===== src/rtl/cs8_axis_packer_pkg.sv =====
// Shared widths, word types and pair-state encoding for the cs8 AXI4-Stream packer.
package cs8_pkg;

  localparam int CS8_W  = 8;
  localparam int IQ_W   = 16;
  localparam int BEAT_W = 32;

  typedef logic [IQ_W-1:0]   iq_word_t;
  typedef logic [BEAT_W-1:0] beat_t;

  typedef enum logic {
    PAIR_EVEN,
    PAIR_ODD
  } pair_state_t;

endpackage


===== src/rtl/cs8_axis_packer_if.sv =====
// Sample input and AXI4-Stream output bundle of the cs8 packer.
// The packer uses the master modport; the sample source / sink side uses slave.
interface cs8_axis_packer_if;
  import cs8_pkg::*;

  logic     in_valid;
  iq_word_t in_data;
  beat_t    m_axis_tdata;
  logic     m_axis_tvalid;
  logic     m_axis_tready;
  logic     m_axis_tlast;

  modport master (
    input  in_valid,
    input  in_data,
    input  m_axis_tready,
    output m_axis_tdata,
    output m_axis_tvalid,
    output m_axis_tlast
  );

  modport slave (
    output in_valid,
    output in_data,
    output m_axis_tready,
    input  m_axis_tdata,
    input  m_axis_tvalid,
    input  m_axis_tlast
  );

endinterface


===== src/rtl/cs8_sync_fifo.sv =====
// Show-ahead synchronous FIFO. Pointers carry one wrap bit so full/empty
// come from an MSB compare; rdata reads 0 while empty.
module cs8_sync_fifo #(
  parameter int WIDTH = 32,
  parameter int DEPTH = 8
) (
  input  logic                     clk,
  input  logic                     rst,
  input  logic                     push,
  input  logic                     pop,
  input  logic [WIDTH-1:0]         wdata,
  output logic [WIDTH-1:0]         rdata,
  output logic                     full,
  output logic                     empty,
  output logic [$clog2(DEPTH):0]   level
);
  localparam int AW = $clog2(DEPTH);
  localparam int PW = AW + 1;

  logic [WIDTH-1:0] mem [DEPTH];
  logic [PW-1:0]    wr_ptr, rd_ptr;
  logic             do_push, do_pop;

  assign empty   = (wr_ptr == rd_ptr);
  assign full    = (wr_ptr[AW] != rd_ptr[AW]) && (wr_ptr[AW-1:0] == rd_ptr[AW-1:0]);
  assign do_pop  = pop & ~empty;
  // A full FIFO still accepts a write when the head leaves on the same edge.
  assign do_push = push & (~full | do_pop);
  assign rdata   = empty ? '0 : mem[rd_ptr[AW-1:0]];
  assign level   = wr_ptr - rd_ptr;

  // pointer advance on accepted push / pop
  always_ff @(posedge clk or posedge rst) begin
    if (rst) begin
      wr_ptr <= '0;
      rd_ptr <= '0;
    end else begin
      if (do_push) wr_ptr <= wr_ptr + PW'(1);
      if (do_pop)  rd_ptr <= rd_ptr + PW'(1);
    end
  end

  // storage write; contents need no reset since rdata is gated by empty
  always_ff @(posedge clk) begin
    if (do_push) mem[wr_ptr[AW-1:0]] <= wdata;
  end

endmodule


===== src/rtl/cs8_axis_packer.sv =====
// Packs pairs of cs8 IQ words into 32-bit AXI4-Stream beats with fixed-length
// tlast framing. The sample side cannot be stalled: beats arriving at a full
// FIFO are dropped and flagged on the sticky overflow output.
// Build option CS8_AXIS_PACKER_DROP_CNT_EN adds a saturating drop_count port.
//
// state     | meaning
// PAIR_EVEN | waiting for the first sample of a pair
// PAIR_ODD  | first sample held; next sample completes the beat
module cs8_axis_packer
  import cs8_pkg::*;
#(
  parameter int FIFO_DEPTH = 8,
  parameter int PKT_LEN    = 1024
) (
  input  logic                          clk,
  input  logic                          rst,
  input  logic                          enable,
  cs8_axis_packer_if.master             bus,
  output logic                          overflow,
  input  logic                          overflow_clr,
  output logic [$clog2(FIFO_DEPTH):0]   fifo_level
`ifdef CS8_AXIS_PACKER_DROP_CNT_EN
  , output logic [31:0]                 drop_count
`endif
);
  localparam int               CNT_W     = (PKT_LEN > 1) ? $clog2(PKT_LEN) : 1;
  localparam logic [CNT_W-1:0] LAST_BEAT = CNT_W'(PKT_LEN - 1);

  pair_state_t      state_q, state_d;
  iq_word_t         hold_q;
  logic             hold_en, push, pop, drop, full, empty;
  beat_t            push_data;
  logic [CNT_W-1:0] beat_cnt;

  assign push_data         = {bus.in_data, hold_q};
  assign pop               = ~empty & bus.m_axis_tready;
  assign drop              = push & full & ~pop;
  assign bus.m_axis_tvalid = ~empty;
  assign bus.m_axis_tlast  = ~empty & (beat_cnt == LAST_BEAT);

  // pair state register and first-sample hold
  always_ff @(posedge clk or posedge rst) begin
    if (rst) begin
      state_q <= PAIR_EVEN;
      hold_q  <= '0;
    end else begin
      state_q <= state_d;
      if (hold_en) hold_q <= bus.in_data;
    end
  end

  // pair next-state: disabling capture discards any half-built pair
  always_comb begin
    state_d = state_q;
    hold_en = 1'b0;
    push    = 1'b0;
    if (!enable) begin
      state_d = PAIR_EVEN;
    end else if (bus.in_valid) begin
      case (state_q)
        PAIR_EVEN: begin
          hold_en = 1'b1;
          state_d = PAIR_ODD;
        end
        PAIR_ODD: begin
          push    = 1'b1;
          state_d = PAIR_EVEN;
        end
        default: state_d = PAIR_EVEN;
      endcase
    end
  end

  // beat counter counts delivered beats only, so dropped beats never shorten a packet
  always_ff @(posedge clk or posedge rst) begin
    if (rst)      beat_cnt <= '0;
    else if (pop) beat_cnt <= (beat_cnt == LAST_BEAT) ? '0 : beat_cnt + CNT_W'(1);
  end

  // sticky overflow; a new drop beats a simultaneous clear
  always_ff @(posedge clk or posedge rst) begin
    if (rst)               overflow <= 1'b0;
    else if (drop)         overflow <= 1'b1;
    else if (overflow_clr) overflow <= 1'b0;
  end

`ifdef CS8_AXIS_PACKER_DROP_CNT_EN
  // saturating drop counter; clear and drop together leave a count of one
  always_ff @(posedge clk or posedge rst) begin
    if (rst)                               drop_count <= '0;
    else if (overflow_clr)                 drop_count <= drop ? 32'd1 : 32'd0;
    else if (drop && (drop_count != '1))   drop_count <= drop_count + 32'd1;
  end
`endif

  cs8_sync_fifo #(
    .WIDTH (BEAT_W),
    .DEPTH (FIFO_DEPTH)
  ) u_fifo (
    .clk   (clk),
    .rst   (rst),
    .push  (push),
    .pop   (pop),
    .wdata (push_data),
    .rdata (bus.m_axis_tdata),
    .full  (full),
    .empty (empty),
    .level (fifo_level)
  );

endmodule


===== src/flat_wrapper.sv =====
// flat-port wrapper written by rule: the top's interface ports become plain ports
module cs8_axis_packer_flat import cs8_pkg::*;
#(
  parameter int FIFO_DEPTH = 8,
  parameter int PKT_LEN    = 1024
)
  (clk, rst, enable, overflow, overflow_clr, fifo_level, bus_in_valid, bus_in_data, bus_m_axis_tready, bus_m_axis_tdata, bus_m_axis_tvalid, bus_m_axis_tlast);
  cs8_axis_packer_if bus_i ();
  input  logic clk;
  input  logic rst;
  input  logic enable;
  output logic overflow;
  input  logic overflow_clr;
  output logic [$clog2(FIFO_DEPTH):0] fifo_level;
  input wire logic [$bits(bus_i.in_valid)-1:0] bus_in_valid;
  input wire logic [$bits(bus_i.in_data)-1:0] bus_in_data;
  input wire logic [$bits(bus_i.m_axis_tready)-1:0] bus_m_axis_tready;
  output wire logic [$bits(bus_i.m_axis_tdata)-1:0] bus_m_axis_tdata;
  output wire logic [$bits(bus_i.m_axis_tvalid)-1:0] bus_m_axis_tvalid;
  output wire logic [$bits(bus_i.m_axis_tlast)-1:0] bus_m_axis_tlast;
  assign bus_i.in_valid = bus_in_valid;
  assign bus_i.in_data = bus_in_data;
  assign bus_i.m_axis_tready = bus_m_axis_tready;
  assign bus_m_axis_tdata = bus_i.m_axis_tdata;
  assign bus_m_axis_tvalid = bus_i.m_axis_tvalid;
  assign bus_m_axis_tlast = bus_i.m_axis_tlast;
  cs8_axis_packer #(.FIFO_DEPTH(FIFO_DEPTH), .PKT_LEN(PKT_LEN)) u_core (.clk(clk), .rst(rst), .enable(enable), .bus(bus_i), .overflow(overflow), .overflow_clr(overflow_clr), .fifo_level(fifo_level));
endmodule

===== config.mk =====
export PLATFORM = asap7
export DESIGN_NAME = cs8_axis_packer_flat
export DESIGN_NICKNAME = d
export VERILOG_FILES = /design/src/rtl/cs8_axis_packer_pkg.sv /design/src/rtl/cs8_axis_packer_if.sv /design/src/rtl/cs8_sync_fifo.sv /design/src/rtl/cs8_axis_packer.sv /design/src/flat_wrapper.sv
export SDC_FILE = /design/constraint.sdc
export NUM_CORES = 1
export LEC_CHECK = 0
export ABC_AREA = 1
export CAP_MARGIN = 25
export CORE_ASPECT_RATIO = 1.75
export CORE_MARGIN = 0.5
export CORE_UTILIZATION = 59
export CORNER = BC
export CTS_BUF_LIST = BUFx2_ASAP7_75t_R
export CTS_CLUSTER_DIAMETER = 5
export DETAILED_ROUTE_END_ITERATION = 7
export DONT_BUFFER_PORTS = 1
export PLACE_DENSITY = 0.8
export SLEW_MARGIN = 20
export SYNTH_ARGS = -nofsm -noshare
export SYNTH_HDL_FRONTEND = slang
export SYNTH_SLANG_ARGS = --single-unit

===== constraint.sdc =====
# times in ps, capacitances in fF
create_clock -name clk -period 230 [get_ports clk]
set_input_delay 23 -clock clk [delete_from_list [all_inputs] [get_ports clk]]
set_output_delay 23 -clock clk [all_outputs]
set_load 1 [all_outputs]

==> flow_metrics.tcl, run 1 <==
set metrics [dict create \
    relSlewSlack_pct 51.1 \
    tightest_slew_ps 157 \
    final_core_util_pct 68.9 \
    powerDensity_nw_per_um2 35600 \
    syn_to_final_growth_pct 15.4 \
    hold_viol 0 \
    first_global_vias 17076 \
    grt_max_degree 73 \
    critPathLaunchType "flip-flop" \
    firstDrtPassIters 4 \
    clkSinkCount 292 \
    reg2reg_setup_slack_ps -50 \
    layout.cells.non_filler 2439 \
    netlist.area_leader.share_pct 29.4 \
    synthFlopType "DFFHQNx1" \
    setup_violations 295 \
    yosys.cell_count.top_type "AO21x1" \
    cts_tree "built" \
    critPathKind "flip-flop to output pin" \
    dieArea_um2 475 \
    synth_top_area_cell "DFFHQNx1" \
    rows 101 \
    clock_latency_ps 76 \
    synth_top_cells_by_count "AO21x1 (342), INVx1 (298), NAND2x1 (272)" \
    gr-total-overflow 0 \
    crit_chain "BUFx3 -> XNOR2x2 -> NAND3x2 -> NOR2x2 -> BUFx6f -> BUFx10 -> AOI21x1" \
    leakage_uw 0.198 \
    dieWidth_um 16.7 \
    core-area_um2 426 \
    cts_max_level 2 \
    grt.total_usage_pct 14.4 \
    reg2reg_to "u_core.u_fifo.mem[4][4]" \
    startpoint "u_core.u_fifo.rd_ptr[1]" \
    ir_drop_mv 14.5 \
    cpMaxStageDelayCell "DFFASRHQNx1" \
    period_minus_slack_ps 290 \
    crit_fanout 8 \
    r2r-start "u_core.u_fifo.rd_ptr[1]" \
    drt_iter0_drc 339 \
    arrival_ps 267 \
    cap_viol_max_count 0 \
    initial_core_util_pct 59.7 \
    synthArstFlopShare_pct 12.3 \
    fin_crit_sh_pct 126 \
    nets 2229 \
    syn_avg_cell_area_um2 0.126 \
    hold_path.class "input pin to flip-flop" \
    ys_ff_latch 292 \
    ys_top_cells_by_area "DFFHQNx1 (29%), NAND3x1 (16%), OAI21x1 (12%)" \
    numPortBuffers 0 \
    seq_area_frac_synth_pct 34.7 \
    status "finished, violations left" \
    cts_made_buffers 48 \
    multi_input_area_um2 139 \
    clk_path_buf_depth 3 \
    routed_via_density 7.59 \
    num_vias 18524 \
    remaining_drc_errors 0 \
    avgRoutedWirePerCell_um 2.52 \
    seq_area_um2 88.3 \
    syn_area_um2 254 \
    yosysWarningCount 1 \
    drive_gt1_share_pct 18.3 \
    netlist_instances 2018 \
    n_fill_cell 1883 \
    grt_pass1_wl_um 8820 \
    end_kind "output pin" \
    violations "setup timing" \
    cp-endpoint "bus_m_axis_tdata[12]" \
    report.final.slew_viol_count 0 \
    cpPeakStageDelay_ps 52 \
    rr_worst_depth 13 \
    clk_pin_slew_ps 22 \
    gp_congestion 0.559 \
    synth.distinct_cells 28 \
    dieHeight_um 28.5 \
    critical_path_required_ps 207 \
    grt_setup_unrepaired "yes" \
    dpl.cell_count 2169 \
    io_pins 61 \
    fin_worst_skew_ps 8.45 \
    drt_wl_total_um 6160 \
    ant_nets 0 \
    clock-root-buffer "BUFx2" \
    fin_ws_ps -59.5 \
    diodes 0 \
    dpl.hpwl_um 3330 \
    clock.fmax_mhz 3450 \
]
flip-flops by register name, summed over array words and instances (netlist names):
| name | cells |
|---|---|
| u_core.u_fifo.mem | 256 |
| u_core.beat_cnt | 10 |
| u_core.u_fifo.wr_ptr | 4 |
| u_core.overflow | 1 |
| u_core.u_fifo.rd_ptr | 4 |
| u_core.hold_q | 16 |
| u_core.state_q | 1 |
metrics by stage:
step | cell area [µm²] | total power, µW | setup WS [ps] | hold WS [ps] | TNS [ps]
floorplan | 256 | 8060 | 4.02 | 28.5 | 0
global placement | 261 | 8720 | -11.2 | 27.0 | -21.2
detailed placement | 261 | 8780 | -12.4 | 27.7 | -21.2
CTS | 278 | 10300 | -57.1 | 0.0547 | -7911
global route | 293 | 10700 | -71.7 | 0.374 | -13516
finish | 293 | 10500 | -59.5 | 7.60 | -11381
cell usage in the layout (no fill, tap or decap), drive strengths merged:
cell	synthesis	layout
AND3	5	5
DFFASRHQN	36	36
NAND2	272	272
NAND3	258	258
DFFHQN	256	256
OR2	1	1
FA	2	2
AO32	1	1
TIEHI	1	36
OAI21	260	260
AO21	342	342
XOR2	12	12
AND4	1	1
NOR2	40	40
INV	299	308
AOI21	37	37
XNOR2	6	6
AOI22	1	1
BUF	185	360
AND2	2	2
OR5	1	1
how the worst min path moves through the flow:
| stage | start | end | slack (ps) | depth (start not counted) |
|---|---|---|---|---|
| finish | bus_in_data[15] | u_core.hold_q[15] | 8 | 4 |
| detailed placement | bus_in_data[10] | u_core.hold_q[10] | 28 | 1 |
| global route | bus_in_data[4] | u_core.hold_q[4] | 0.4 | 4 |
| global placement | bus_in_data[10] | u_core.hold_q[10] | 27 | 1 |
| CTS | bus_in_valid | u_core.state_q | 0.05 | 6 |
| floorplan | overflow_clr | u_core.overflow | 28 | 2 |
cell type report:
type / instances / share of cell area, %
clock inverters: 9 / 0.189
multi-input cells: 1241 / 47.3
flip-flops and latches: 292 / 30.1
inverters: 299 / 4.54
tie cells: 36 / 0.537
well taps: 202 / 2.01
repair buffers: 287 / 13.5
clock buffers: 73 / 1.81
power by group:
group          switching [µW]  total (µW)  internal [µW]  leakage [µW]
logic                    3620        5910           2290         0.149
registers                 390        3400           3010        0.0458
clock network             720        1140            424       0.00350
total                    4730       10500           5730         0.198
cells by family (layout without fill, tap and decap cells):
group	count (synthesis)	in the layout	share of synthesized area, %
AO/OA/AOI/OAI	641	641	25.5
XOR/XNOR	18	18	1.15
adder cells (fa/ha/maj)	2	2	0.161
buffers and inverters	484	668	11.0
flip-flops	292	292	34.7
other	1	36	0.0172
AND/OR/NAND/NOR	580	580	27.4
repair_timing:
item                                    4_1_cts  5_1_grt
endpoints found under the setup margin       36      300
hold buffers                                 93        6
setup buffers                                19       32
pin swaps                                    24      270
cloned                                        9       29
endpoints found under the hold margin       198        7
gates resized for setup                      42      126
worst max-delay path, delay by kind of cell (launching register included):
| family | cells | cell delay (ps) |
|---|---|---|
| buffers and inverters | 3 | 56 |
| DFF | 1 | 52 |
| and+or+nand+nor | 2 | 32 |
| xor gates and xnor gates | 1 | 29 |
| AOI/OAI and AO/OA | 1 | 15 |
layer usage:
layer / share of wire (%) / GRT usage [%] / wire (µm)
M6: 0.049 / 0 / 3
M5: 2.1 / 2.40 / 129
M3: 55 / 32.8 / 3380
M4: 14 / 3.02 / 888
M2: 29 / 31.0 / 1760
M7: 0 / 0 / 0
Note: power is estimated with default switching activity, not from simulation.
==> inputs of run 2 (changes only) <==
--- a/config.mk
+++ b/config.mk
@@ -9,13 +9,13 @@
 export CAP_MARGIN = 25
 export CORE_ASPECT_RATIO = 1.75
 export CORE_MARGIN = 0.5
-export CORE_UTILIZATION = 59
+export CORE_UTILIZATION = 50
 export CORNER = BC
 export CTS_BUF_LIST = BUFx2_ASAP7_75t_R
 export CTS_CLUSTER_DIAMETER = 5
 export DETAILED_ROUTE_END_ITERATION = 7
 export DONT_BUFFER_PORTS = 1
-export PLACE_DENSITY = 0.8
+export PLACE_DENSITY = 0.7
 export SLEW_MARGIN = 20
 export SYNTH_ARGS = -nofsm -noshare
 export SYNTH_HDL_FRONTEND = slang
==> flow_metrics.tcl, run 2 (synthesized netlist as in run 1, its figures left out) <==
set metrics [dict create \
    mostFrequentLayoutCells "AO21x1 (342), INVx1 (292), NAND2x1 (268)" \
    critPathKind "flip-flop to output pin" \
    setup_violations 295 \
    clock-root-buffer "BUFx2" \
    drive_gt1_share_pct 19.3 \
    numPortBuffers 0 \
    end_kind "output pin" \
    clk_pin_slew_ps 20 \
    dieHeight_um 30.8 \
    cpMostUsedCell "AO21x1" \
    cp_num_buf_inv 3 \
    busiest_layer "M3" \
    dpl.hpwl_um 3750 \
    drt_iter0_drc 282 \
    gp_congestion 0.552 \
    firstDrtPassIters 5 \
    cts_tree "built" \
    dieArea_um2 556 \
    m4_usage_pct 2.28 \
    clk_path_buf_depth 3 \
    first_global_vias 16995 \
    diodes 0 \
    nets 2264 \
    num_vias 18487 \
    fin_ws_ps -56.5 \
    grtUsagem3_pct 30.6 \
    final_core_util_pct 59.2 \
    pre_cts_ws_ps -4.17 \
    violations "setup timing" \
    relSlewSlack_pct 55.6 \
    leakage_uw 0.204 \
    fin_worst_skew_ps 7.97 \
    cpPeakStageDelay_ps 49 \
    clock_latency_ps 76 \
    clkSinkCount 292 \
    cpMaxStageDelayCell "DFFASRHQNx1" \
    grt_max_degree 49 \
    cts_max_level 2 \
    m2_usage_pct 27.0 \
    crit_chain "BUFx10 -> INVx11 -> BUFx12f -> AO21x1 -> AO21x1 -> AO21x1 -> AOI21x1" \
    fin_crit_sh_pct 125 \
    clock.fmax_mhz 3490 \
    cap_viol_max_count 0 \
    rows 110 \
    critical_path_required_ps 207 \
    ir_drop_mv 12.8 \
    drt_wl_total_um 6330 \
    dieWidth_um 18.0 \
    status "finished, violations left" \
    hold_path.class "input pin to asynchronous set/reset pin" \
    gr-total-overflow 0 \
    syn_to_final_growth_pct 17.2 \
    report.final.slew_viol_count 0 \
    mostFrequentLayoutCell "AO21x1" \
    ant_nets 0 \
    grt_setup_unrepaired "yes" \
    cp_top_family "compound AO/OA/AOI/OAI gates" \
    holdWs_ps 4.88 \
    io_pins 61 \
    period_minus_slack_ps 286 \
    hold_viol 0 \
    grt_pass1_wl_um 9210 \
    avgRoutedWirePerCell_um 2.55 \
    n_fill_cell 2431 \
    routed_via_density 7.44 \
    arrival_ps 264 \
    largest_register_ffs 256 \
    critPathLaunchType "flip-flop" \
    tightest_slew_ps 142 \
    grt.total_usage_pct 13.0 \
    crit_fanout 19 \
    cts_made_buffers 48 \
    core-area_um2 504 \
    remaining_drc_errors 0 \
    powerDensity_nw_per_um2 35600 \
    initial_core_util_pct 50.5 \
]
## run 2: area by class of cell
| class | count | area (µm²) | share of cell area, % |
|---|---|---|---|
| clock buffer | 73 | 5.32 | 1.79 |
| tap | 220 | 6.42 | 2.15 |
| clock inverter | 2 | 0.117 | 0.0391 |
| timing repair inverter | 1 | 0.0875 | 0.0294 |
| tie | 36 | 1.57 | 0.528 |
| sequential | 292 | 88.3 | 29.6 |
| multi-input combinational | 1241 | 139 | 46.5 |
| timing repair buffer | 321 | 44.1 | 14.8 |
| inverter | 299 | 13.4 | 4.50 |
## run 2: per-layer routing
metal	up-vias	routed length, µm	share of wire [%]
M1	6903	-	-
M2	10299	1960	31
M3	1154	3570	56
M4	129	641	10
M5	2	154	2.4
M6	0	0	0
M7	-	0	0
## run 2: report_power, final
group	total (µW)	internal (µW)	switching (µW)
registers	3400	3010	383
logic	6100	2420	3680
clock network	1110	414	701
total	10600	5850	4770
## run 2: through the flow
| stage | total power, µW | cell area (µm²) | std cells | TNS, ps |
|---|---|---|---|---|
| floorplan | 8060 | 256 | 2053 | 0 |
| global placement | 8900 | 264 | 2218 | -9.62 |
| detailed placement | 8950 | 264 | 2218 | -23.1 |
| CTS | 10500 | 282 | 2415 | -2766 |
| global route | 10900 | 298 | 2485 | -12675 |
| finish | 10600 | 298 | 2485 | -10075 |
## run 2: worst register-to-register path: stages (launching register included)
cell and delay [ps]:
DFFASRHQNx1 49, BUFx3 19, XNOR2x2 25, BUFx3 16, NAND2x2 7, NOR2x2 12, BUFx3 15, AOI21x1 16
NAND2x2 17, BUFx6f 18, BUFx12f 16, BUFx6f 23, BUFx12f 14, OAI21x1 8, NAND2x1 9
## run 2: path summary, 6_finish.rpt
path,from,end,slack (ps),depth (start not counted)
setup reg to reg,u_core.u_fifo.rd_ptr[1],u_core.u_fifo.mem[0][8],-48,14
hold / removal,rst,u_core.beat_cnt[3],5,5
max in group asynchronous,rst,u_core.hold_q[6],185,5
setup / recovery,u_core.u_fifo.rd_ptr[1],bus_m_axis_tdata[13],-56,7
min in group clk,bus_in_data[12],u_core.u_fifo.mem[5][28],6,5
hold reg to reg,u_core.u_fifo.mem[1][16],u_core.u_fifo.mem[1][16],42,3
## run 2: repair_timing
item,CTS,global route
setup buffers,19,42
pin swaps,24,343
hold buffers,97,3
setup endpoints to repair,36,300
gates cloned,6,28
gates resized for setup,88,125
endpoints found under the hold margin,198,3
==> inputs of run 3 (changes only) <==
--- a/config.mk
+++ b/config.mk
@@ -5,7 +5,6 @@
 export SDC_FILE = /design/constraint.sdc
 export NUM_CORES = 1
 export LEC_CHECK = 0
-export ABC_AREA = 1
 export CAP_MARGIN = 25
 export CORE_ASPECT_RATIO = 1.75
 export CORE_MARGIN = 0.5
==> flow_metrics.tcl, run 3 <==
set metrics [dict create \
    status "finished, violations left" \
    violations "setup timing" \
    fin_crit_sh_pct 127 \
    fin_worst_skew_ps 8.09 \
    rows 97 \
    period_minus_slack_ps 293 \
    synthFlopType "DFFHQNx1" \
    cts_made_buffers 46 \
    hold_viol 0 \
    setup_violations 301 \
    syn_avg_cell_area_um2 0.144 \
    syn_area_um2 197 \
    dpl.hpwl_um 3120 \
    cp_num_buf_inv 3 \
    drive_gt1_share_pct 36.8 \
    avgRoutedWirePerCell_um 3.03 \
    mostFrequentLayoutCell "DFFHQNx1" \
    numPortBuffers 0 \
    ant_nets 0 \
    layout.cells.non_filler 1853 \
    clk_path_buf_depth 3 \
    dpl.cell_count 1557 \
    critical_path_required_ps 207 \
    gp_congestion 0.572 \
    pre_cts_ws_ps -4.94 \
    drt_wl_total_um 5610 \
    synth_top_area_cell "DFFHQNx1" \
    startpoint "u_core.u_fifo.rd_ptr[1]" \
    ir_drop_mv 12.7 \
    cts_tree "built" \
    totalPowerFinal_uw 9460 \
    gr-total-overflow 0 \
    crit_fanout 20 \
    arrival_ps 270 \
    clock_latency_ps 75 \
    hold_path.class "input pin to flip-flop" \
    critPathKind "flip-flop to output pin" \
    remaining_drc_errors 0 \
    yosysWarningCount 1 \
    nets 1655 \
    first_global_vias 13090 \
    num_vias 15101 \
    synthArstFlopShare_pct 12.3 \
    grt_setup_unrepaired "yes" \
    dieWidth_um 16.0 \
    firstDrtPassIters 4 \
    leakage_uw 0.168 \
    r2r-start "u_core.u_fifo.rd_ptr[0]" \
    core-area_um2 392 \
    dieArea_um2 436 \
    critPathLaunchType "flip-flop" \
    final_core_util_pct 60.7 \
    initial_core_util_pct 50.3 \
    cpMaxStageDelayCell "DFFASRHQNx1" \
    clock.fmax_mhz 3420 \
    diodes 0 \
    clk_pin_slew_ps 21 \
    fin_ws_ps -62.7 \
    seq_area_frac_synth_pct 44.9 \
    end_kind "output pin" \
    grt.total_usage_pct 14.2 \
    relSlewSlack_pct 54.5 \
    dieHeight_um 27.2 \
    ys_ff_latch 292 \
    clkSinkCount 292 \
    n_fill_cell 1805 \
    ys_top_cells_by_area "DFFHQNx1 (38%), AOI22x1 (18%), OA211x2 (7.6%)" \
    finalSetupTns_ps -8578 \
    cts_max_level 2 \
    cpPeakStageDelay_ps 52 \
    synth_top_cells_by_count "DFFHQNx1 (256), AOI22x1 (241), INVx1 (146)" \
    tightest_slew_ps 146 \
    min_from "bus_in_data[4]" \
    grt_max_degree 42 \
    powerDensity_nw_per_um2 39800 \
    synth.distinct_cells 30 \
    cap_viol_max_count 0 \
    grt_pass1_wl_um 7610 \
    netlist_instances 1366 \
    netlist.area_leader.share_pct 37.9 \
    yosys.cell_count.top_type "DFFHQNx1" \
    io_pins 61 \
    crit_chain "BUFx6f -> INVx2 -> BUFx6f -> FAx1 -> FAx1 -> XNOR2x2" \
    drt_iter0_drc 349 \
    cp_top_family "adder cells" \
    mostFrequentLayoutCells "DFFHQNx1 (256), AOI22x1 (241), BUFx2 (179)" \
    routed_via_density 8.15 \
    report.final.slew_viol_count 0 \
    syn_to_final_growth_pct 20.8 \
    clock-root-buffer "BUFx2" \
    largest_register_ffs 256 \
]
==> run 3: changes by cell type after synthesis, moves of 18 or more <==
| cell | delta |
|---|---|
| AND2x2 | +35 |
| AND3x1 | +34 |
| AO21x1 | -296 |
| AOI21x1 | -37 |
| AOI22x1 | +240 |
| BUFx2 | -33 |
| BUFx3 | -18 |
| INVx1 | -152 |
| NAND2x1 | -139 |
| NAND3x1 | -258 |
| OA211x2 | +128 |
| OAI21x1 | -260 |
| OR3x1 | +54 |
==> run 3: repair_timing <==
item	CTS	global route
cloned	19	28
endpoints found under the hold margin	197	22
pin swaps	95	104
hold buffers	100	10
setup buffers	31	39
gates resized for setup	105	142
setup endpoints to repair	45	300
==> run 3: path summary, 6_finish.rpt <==
check	cells past startpoint	end	slack [ps]
setup / recovery	6	fifo_level[3]	-63
hold reg to reg	1	u_core.u_fifo.mem[7][26]	35
min in group asynchronous	6	u_core.overflow	14
max in group asynchronous	6	u_core.beat_cnt[9]	171
setup reg to reg	11	u_core.u_fifo.mem[4][27]	-43
hold / removal	5	u_core.u_fifo.mem[0][20]	5
==> run 3: tightest hold or removal path: cells and delay by family <==
| family | cells | cell delay, ps |
|---|---|---|
| AO/OA/AOI/OAI | 1 | 12 |
| buffers and inverters | 3 | 41 |
| AND/OR/NAND/NOR | 1 | 13 |
==> run 3: final cells by class <==
cell class                      count  area, µm²  area share [%]
Tap cell                          194       5.66            2.38
Tie cell                           36       1.57           0.662
Multi-Input combinational cell    801       91.7            38.5
Timing Repair Buffer              307       38.5            16.2
Inverter                          147       6.60            2.78
Clock inverter                      5      0.292           0.123
Clock buffer                       71       5.18            2.18
Sequential cell                   292       88.3            37.1
==> run 3: cells by family (layout without fill, tap and decap cells) <==
kind of cell               count (synthesis)  in the layout  synth area share (%)
buffers and inverters                    275            530                  9.10
AOI/OAI and AO/OA                        432            432                  28.4
xor gates and xnor gates                  26             26                  2.13
DFF                                      292            292                  44.9
other                                      1             36                0.0222
adders and majority gates                  2              2                 0.207
and+or+nand+nor                          338            341                  15.3
==> run 3: metal layers <==
metal | GRT usage [%] | routed length (µm) | vias up | share of wire (%)
M7 | 0 | 9 | - | 0.16
M6 | 0 | 4 | 4 | 0.071
M5 | 3.29 | 210 | 6 | 3.7
M4 | 2.86 | 707 | 168 | 13
M3 | 32.9 | 3040 | 1258 | 54
M2 | 29.1 | 1630 | 8366 | 29
M1 | - | - | 5299 | -
==> run 3: report_power, final <==
part	internal, µW	total (µW)	switching, µW
registers	3060	3600	539
clock network	407	1090	686
logic	2500	4770	2270
==> run 3: metrics by stage <==
stage / cell area (µm²) / hold slack [ps]
floorplan: 198 / 17.1
global placement: 203 / 17.5
detailed placement: 203 / 17.4
CTS: 226 / 0.650
global route: 238 / 0.459
finish: 238 / 4.61
